<file path="src/rtl/bbb_pdm_frame_packer.sv">
// PDM frame packer: shifts per-microphone PDM bits into WORD_WIDTH words, double-buffers
// one completed frame and streams it one channel word per cycle over valid/ready.
module bbb_pdm_frame_packer #(
    parameter int unsigned  NUM_ROWS   = 5,
    parameter int unsigned  NUM_COLS   = 8,
    parameter int unsigned  WORD_WIDTH = 16,
    localparam int unsigned NUM_CH     = NUM_ROWS * NUM_COLS,
    localparam int unsigned CH_WIDTH   = $clog2(NUM_CH)
) (
    input  logic                               clk,
    input  logic                               reset_n,
    input  logic                               enable,
    input  logic                               sample_valid,
    input  logic [NUM_COLS-1:0][NUM_ROWS-1:0]  sample_in,
    output logic                               out_valid,
    input  logic                               out_ready,
    output logic [WORD_WIDTH-1:0]              out_data,
    output logic [CH_WIDTH-1:0]                out_chan,
    output logic                               out_last,
    output logic                               overflow,
    input  logic                               clear_ovf
);

    localparam int unsigned          CNT_WIDTH = $clog2(WORD_WIDTH);
    localparam logic [CNT_WIDTH-1:0] CNT_LAST  = CNT_WIDTH'(WORD_WIDTH - 1);
    localparam logic [CH_WIDTH-1:0]  CH_LAST   = CH_WIDTH'(NUM_CH - 1);

    typedef enum logic {
        ST_IDLE  = 1'b0,
        ST_DRAIN = 1'b1
    } state_t;

    state_t                 state_q;
    state_t                 state_nx;
    logic [CH_WIDTH-1:0]    ch_nx;
    logic                   out_valid_nx;
    logic                   out_last_nx;
    logic [WORD_WIDTH-1:0]  out_data_nx;

    logic [CNT_WIDTH-1:0]   bit_cnt;
    logic                   buf_full;
    logic [NUM_CH-1:0]      sample_flat;
    logic [WORD_WIDTH-1:0]  shreg     [NUM_CH];
    logic [WORD_WIDTH-1:0]  new_word  [NUM_CH];
    logic [WORD_WIDTH-1:0]  frame_buf [NUM_CH];

    logic accept;
    logic frame_done;
    logic handshake;
    logic last_hs;
    logic buf_free;
    logic load;
    logic drop;

    // Channel index is col*NUM_ROWS + row
    for (genvar c = 0; c < NUM_COLS; c++) begin : g_col
        for (genvar r = 0; r < NUM_ROWS; r++) begin : g_row
            assign sample_flat[c*NUM_ROWS + r] = sample_in[c][r];
        end
    end

    for (genvar i = 0; i < NUM_CH; i++) begin : g_word
        assign new_word[i] = {shreg[i][WORD_WIDTH-2:0], sample_flat[i]};
    end

    assign accept     = sample_valid && enable;
    assign frame_done = accept && (bit_cnt == CNT_LAST);
    assign handshake  = out_valid && out_ready;
    assign last_hs    = handshake && out_last;
    // A buffer whose final word is being accepted this cycle counts as free
    assign buf_free   = !buf_full || last_hs;
    assign load       = frame_done && buf_free;
    assign drop       = frame_done && !buf_free;

    // Drain FSM next-state and next registered outputs
    always_comb begin
        state_nx = state_q;
        ch_nx    = out_chan;
        case (state_q)
            ST_IDLE: begin
                if (load || buf_full) begin
                    state_nx = ST_DRAIN;
                    ch_nx    = '0;
                end
            end
            ST_DRAIN: begin
                if (handshake) begin
                    if (out_chan != CH_LAST) begin
                        ch_nx = out_chan + CH_WIDTH'(1);
                    end else if (load) begin
                        ch_nx = '0;
                    end else begin
                        state_nx = ST_IDLE;
                        ch_nx    = '0;
                    end
                end
            end
            default: begin
                state_nx = ST_IDLE;
                ch_nx    = '0;
            end
        endcase

        out_valid_nx = (state_nx == ST_DRAIN);
        out_last_nx  = out_valid_nx && (ch_nx == CH_LAST);
        out_data_nx  = '0;
        if (out_valid_nx) begin
            out_data_nx = load ? new_word[0] : frame_buf[ch_nx];
        end
    end

    always_ff @(posedge clk) begin
        if (!reset_n) begin
            state_q   <= ST_IDLE;
            out_valid <= 1'b0;
            out_data  <= '0;
            out_chan  <= '0;
            out_last  <= 1'b0;
            overflow  <= 1'b0;
            buf_full  <= 1'b0;
            bit_cnt   <= '0;
        end else begin
            state_q   <= state_nx;
            out_valid <= out_valid_nx;
            out_data  <= out_data_nx;
            out_chan  <= ch_nx;
            out_last  <= out_last_nx;

            if (drop) begin
                overflow <= 1'b1;
            end else if (clear_ovf) begin
                overflow <= 1'b0;
            end

            if (load) begin
                buf_full <= 1'b1;
            end else if (last_hs) begin
                buf_full <= 1'b0;
            end

            // Disabling discards any partial word
            if (!enable) begin
                bit_cnt <= '0;
            end else if (sample_valid) begin
                bit_cnt <= (bit_cnt == CNT_LAST) ? '0 : bit_cnt + CNT_WIDTH'(1);
            end
        end
    end

    always_ff @(posedge clk) begin
        if (!reset_n) begin
            shreg     <= '{default: '0};
            frame_buf <= '{default: '0};
        end else begin
            if (accept) begin
                shreg <= new_word;
            end
            if (load) begin
                frame_buf <= new_word;
            end
        end
    end

endmodule

</file>
<file path="config.mk">
export PLATFORM = asap7
export DESIGN_NAME = bbb_pdm_frame_packer
export DESIGN_NICKNAME = d
export VERILOG_FILES = /design/src/rtl/bbb_pdm_frame_packer.sv
export SDC_FILE = /design/constraint.sdc
export NUM_CORES = 2
export LEC_CHECK = 0
export BUFFER_PORTS_ARGS = -buffer_cell BUFx4_ASAP7_75t_R
export CAP_MARGIN = 40
export CELL_PAD_IN_SITES_DETAIL_PLACEMENT = 0
export CELL_PAD_IN_SITES_GLOBAL_PLACEMENT = 1
export CORE_MARGIN = 2.5
export CORE_UTILIZATION = 50
export CORNER = BC
export DETAILED_ROUTE_END_ITERATION = 12
export GPL_TIMING_DRIVEN = 0
export PLACE_DENSITY = 0.91
export SLEW_MARGIN = 30
export SYNTH_ARGS = -nofsm -noshare
export SYNTH_HDL_FRONTEND = slang
export SYNTH_SLANG_ARGS = --single-unit
</file>
<file path="constraint.sdc">
# times in ps, capacitances in fF
create_clock -name clk -period 420 [get_ports clk]
set_clock_uncertainty 15 [all_clocks]
set_input_delay 21 -clock clk [delete_from_list [all_inputs] [get_ports clk]]
set_output_delay 21 -clock clk [all_outputs]
set_load 5 [all_outputs]
</file>
==> metrics.yaml <==
cts_buffer_depth: 3
synthArstFlopShare: 0
p_leak_nw: 606.0
setup_slack_ps: 29.54
cts_root_buf: "BUFx8"
wl_m2_microns: 7620
final_net_count: 6472
max_stage_delay_ps: 48
synth.avg_cell_area_sq_um: 0.1324
die-area_sq_um: 2014
synth_commonest_cells: "1,400 x OA211x2, 1,347 x NAND2x1, 1,270 x DFFHQNx1"
synth_top_area_cell: "DFFHQNx1"
synth.top_cell.area_share: 0.4659
relSlewSlack: 0.6806
worstSetupStartpointType: "register"
vias_per_cell: 8.660
ant_nets: 0
syn_nets: 6051
tightest_slew_ps: 102.2
r2r_end: "out_data[7]"
cp-end-kind: "register"
powerDensity_nw_per_um2: 10170
min_to: "frame_buf[416]"
required_ps: 488
synthToLayoutAreaGrowth_pct: 8.169
wl_m3_microns: 10700
start_util: 0.5067
fmax_mhz: 2561
ys.warnings.count: 1
grt.overflow.total: 0
clk_pin_slew_ps: 17
critPathSlowestCell: "DFFHQNx1"
synth-seq-area-share: 0.4659
dr.pass1.iters: 5
total_power_mw: 8.741
drive_gt1_frac: 0.3994
wire_per_inst_microns: 3.311
topRoutingLayerUsed: "M7"
wl_m4_microns: 3537
r2r_cells: 10
dieHeight_microns: 44.87
grt_max_degree: 27
fin_crit_ps: 390.5
yosys-top-cells-area: "DFFHQNx1 47%, OA211x2 21%, NAND2x1 15%"
period_share: 0.9297
cts_tree: "built"
r2r_slack_ps: 30
hpwlAfterDp_microns: 16890
synthDistinctLibCells: 35
vias: 59233
min_path_cells: 7
numClockSinks: 1270
clk_latency_ps: 95
numCtsBuffers: 61
slew_violations: 0
status: "finished, final reports clean"
final_core_util: 0.5481
cts_max_level: 2
grt_use_total: 0.1292
globalplace.congestion: 0.6796
worst_ir_drop_vdd_v: 0.005347
arrival_ps: 458
synth.most_common_cell: "OA211x2"
worstHoldPathType: "primary input to register"
first_iter_violations: 2042
antennaDiodeCount: 0
cp-startpoint: "bit_cnt[0]"
post-cts-setup-buffer-count: 0
synth_seq_cells: 1270
final_area_sq_um: 859.9
ys.flop_type: "DFFHQNx1"
worst-path-buf-inv: 3
path_delay_family: "simple AND/OR/NAND/NOR gates"
core.rowCount: 146
netlist_instances: 6005
critical_path_class: "register to register"
worst-path-max-fanout: 10
worstHoldStart: "sample_in[13]"
rsz0062_at_grt: "no"
post_dp_cell_area_sq_um: 812.6
drv_cap: 0
grt_pass1_vias: 50322
finalSetupViolCount: 0
drcViolationCount: 0
tns_ps: 0
syn_area_sq_um: 794.9
worstReg2RegStart: "bit_cnt[0]"
grt_pass1_wl_microns: 31870
wl_microns: 22650
die_x_microns: 44.87
core_region_area_sq_um: 1569
port_buffers: 69
cp_cell_sequence: "INVx1 > AND5x1 > OAI21x1 > BUFx2 > BUFx2 > OA211x2 > OA21x2 > OR4x1 > OR4x1 > AO21x2"
n_fill_cell: 7799
dpl_worst_slack_ps: 39.92
finalHoldViolCount: 0
boundaryPins: 71
registers in the layout, indices dropped and copies added, names as in the netlist:
signal     flops
overflow       1
out_chan       6
state_q        1
buf_full       1
frame_buf    640
out_last       1
bit_cnt        4
new_word     600
out_data      16
metrics by stage:
stage,std cells,hold slack [ps]
2_1_floorplan,6005,7.794
3_3_place_gp,6440,23.32
3_5_place_dp,6440,23.70
4_1_cts,6839,0.1610
5_1_grt,6840,3.095
6_report,6840,3.486
worst min-delay path, cell delays in order:
cell	delay, ps
BUFx2	11
BUFx2	12
BUFx2	12
BUFx4	17
BUFx2	13
BUFx2	14
OA211x2	22
power by group:
group / internal (mW) / switching (mW) / total, mW
Combinational: 0.292 / 0.338 / 0.631
Clock: 1.65 / 1.63 / 3.28
Sequential: 4.71 / 0.112 / 4.83
final cells by class:
class	count	area [sq um]	area share
repair buffers	358	28.11	0.03269
flip-flops and latches	1270	370.3	0.4307
multi-input cells	3444	351.5	0.4088
well taps	366	10.67	0.01241
clock buffers	96	24.33	0.02830
inverters	745	32.60	0.03791
plain buffers	546	40.46	0.04705
clock inverters	15	1.823	0.002120
cells in the final DEF, fill, tap and decap left out, types with 3 or more instances in the layout:
master    count
OR4x1        27
BUFx4        69
BUFx16f      58
AO32x1       37
OR3x1       140
AO21x2        3
AOI22x1      18
BUFx4f       12
BUFx3         9
AO22x1        8
BUFx8         5
OA21x2      106
OA31x2       11
BUFx12       10
DFFHQNx1   1270
AND5x1        3
OA211x2    1400
OAI22x1       3
AND4x1        6
NOR2x1       39
INVx1       744
BUFx6f        4
AND2x2       37
OAI21x1       4
AND3x1       13
NAND2x1    1347
INVx5         3
OR2x2         9
INVx3         8
BUFx2       831
AO21x1      143
AOI21x1      80
what timing repair did:
item | in CTS | in global routing
hold buffers | 288 | 1
resized for setup | 0 | 0
hold endpoints to repair | 107 | 1
worst max path at each step:
stage / to / slack, ps / cells past startpoint
finish: out_data[7] / 30 / 10
global route: out_data[7] / 24 / 10
detailed placement: out_data[8] / 40 / 12
global placement: out_data[8] / 40 / 12
floorplan: out_data[11] / 100 / 11
CTS: out_data[8] / 37 / 12
layer usage:
layer,global-route usage,vias up
M7,0.0006040,-
M6,0,2
M5,0.02818,26
M4,0.05055,522
M3,0.2576,5013
M2,0.2934,32487
M1,-,21183
cells by family after synthesis:
| kind of cell | Yosys count | share of synthesized area |
|---|---|---|
| AOI/OAI and AO/OA | 1817 | 0.2620 |
| xor gates and xnor gates | 2 | 0.0004035 |
| buffers and inverters | 1291 | 0.09191 |
| DFF | 1270 | 0.4659 |
| and+or+nand+nor | 1625 | 0.1799 |
Power figures use the tool's default switching activity.
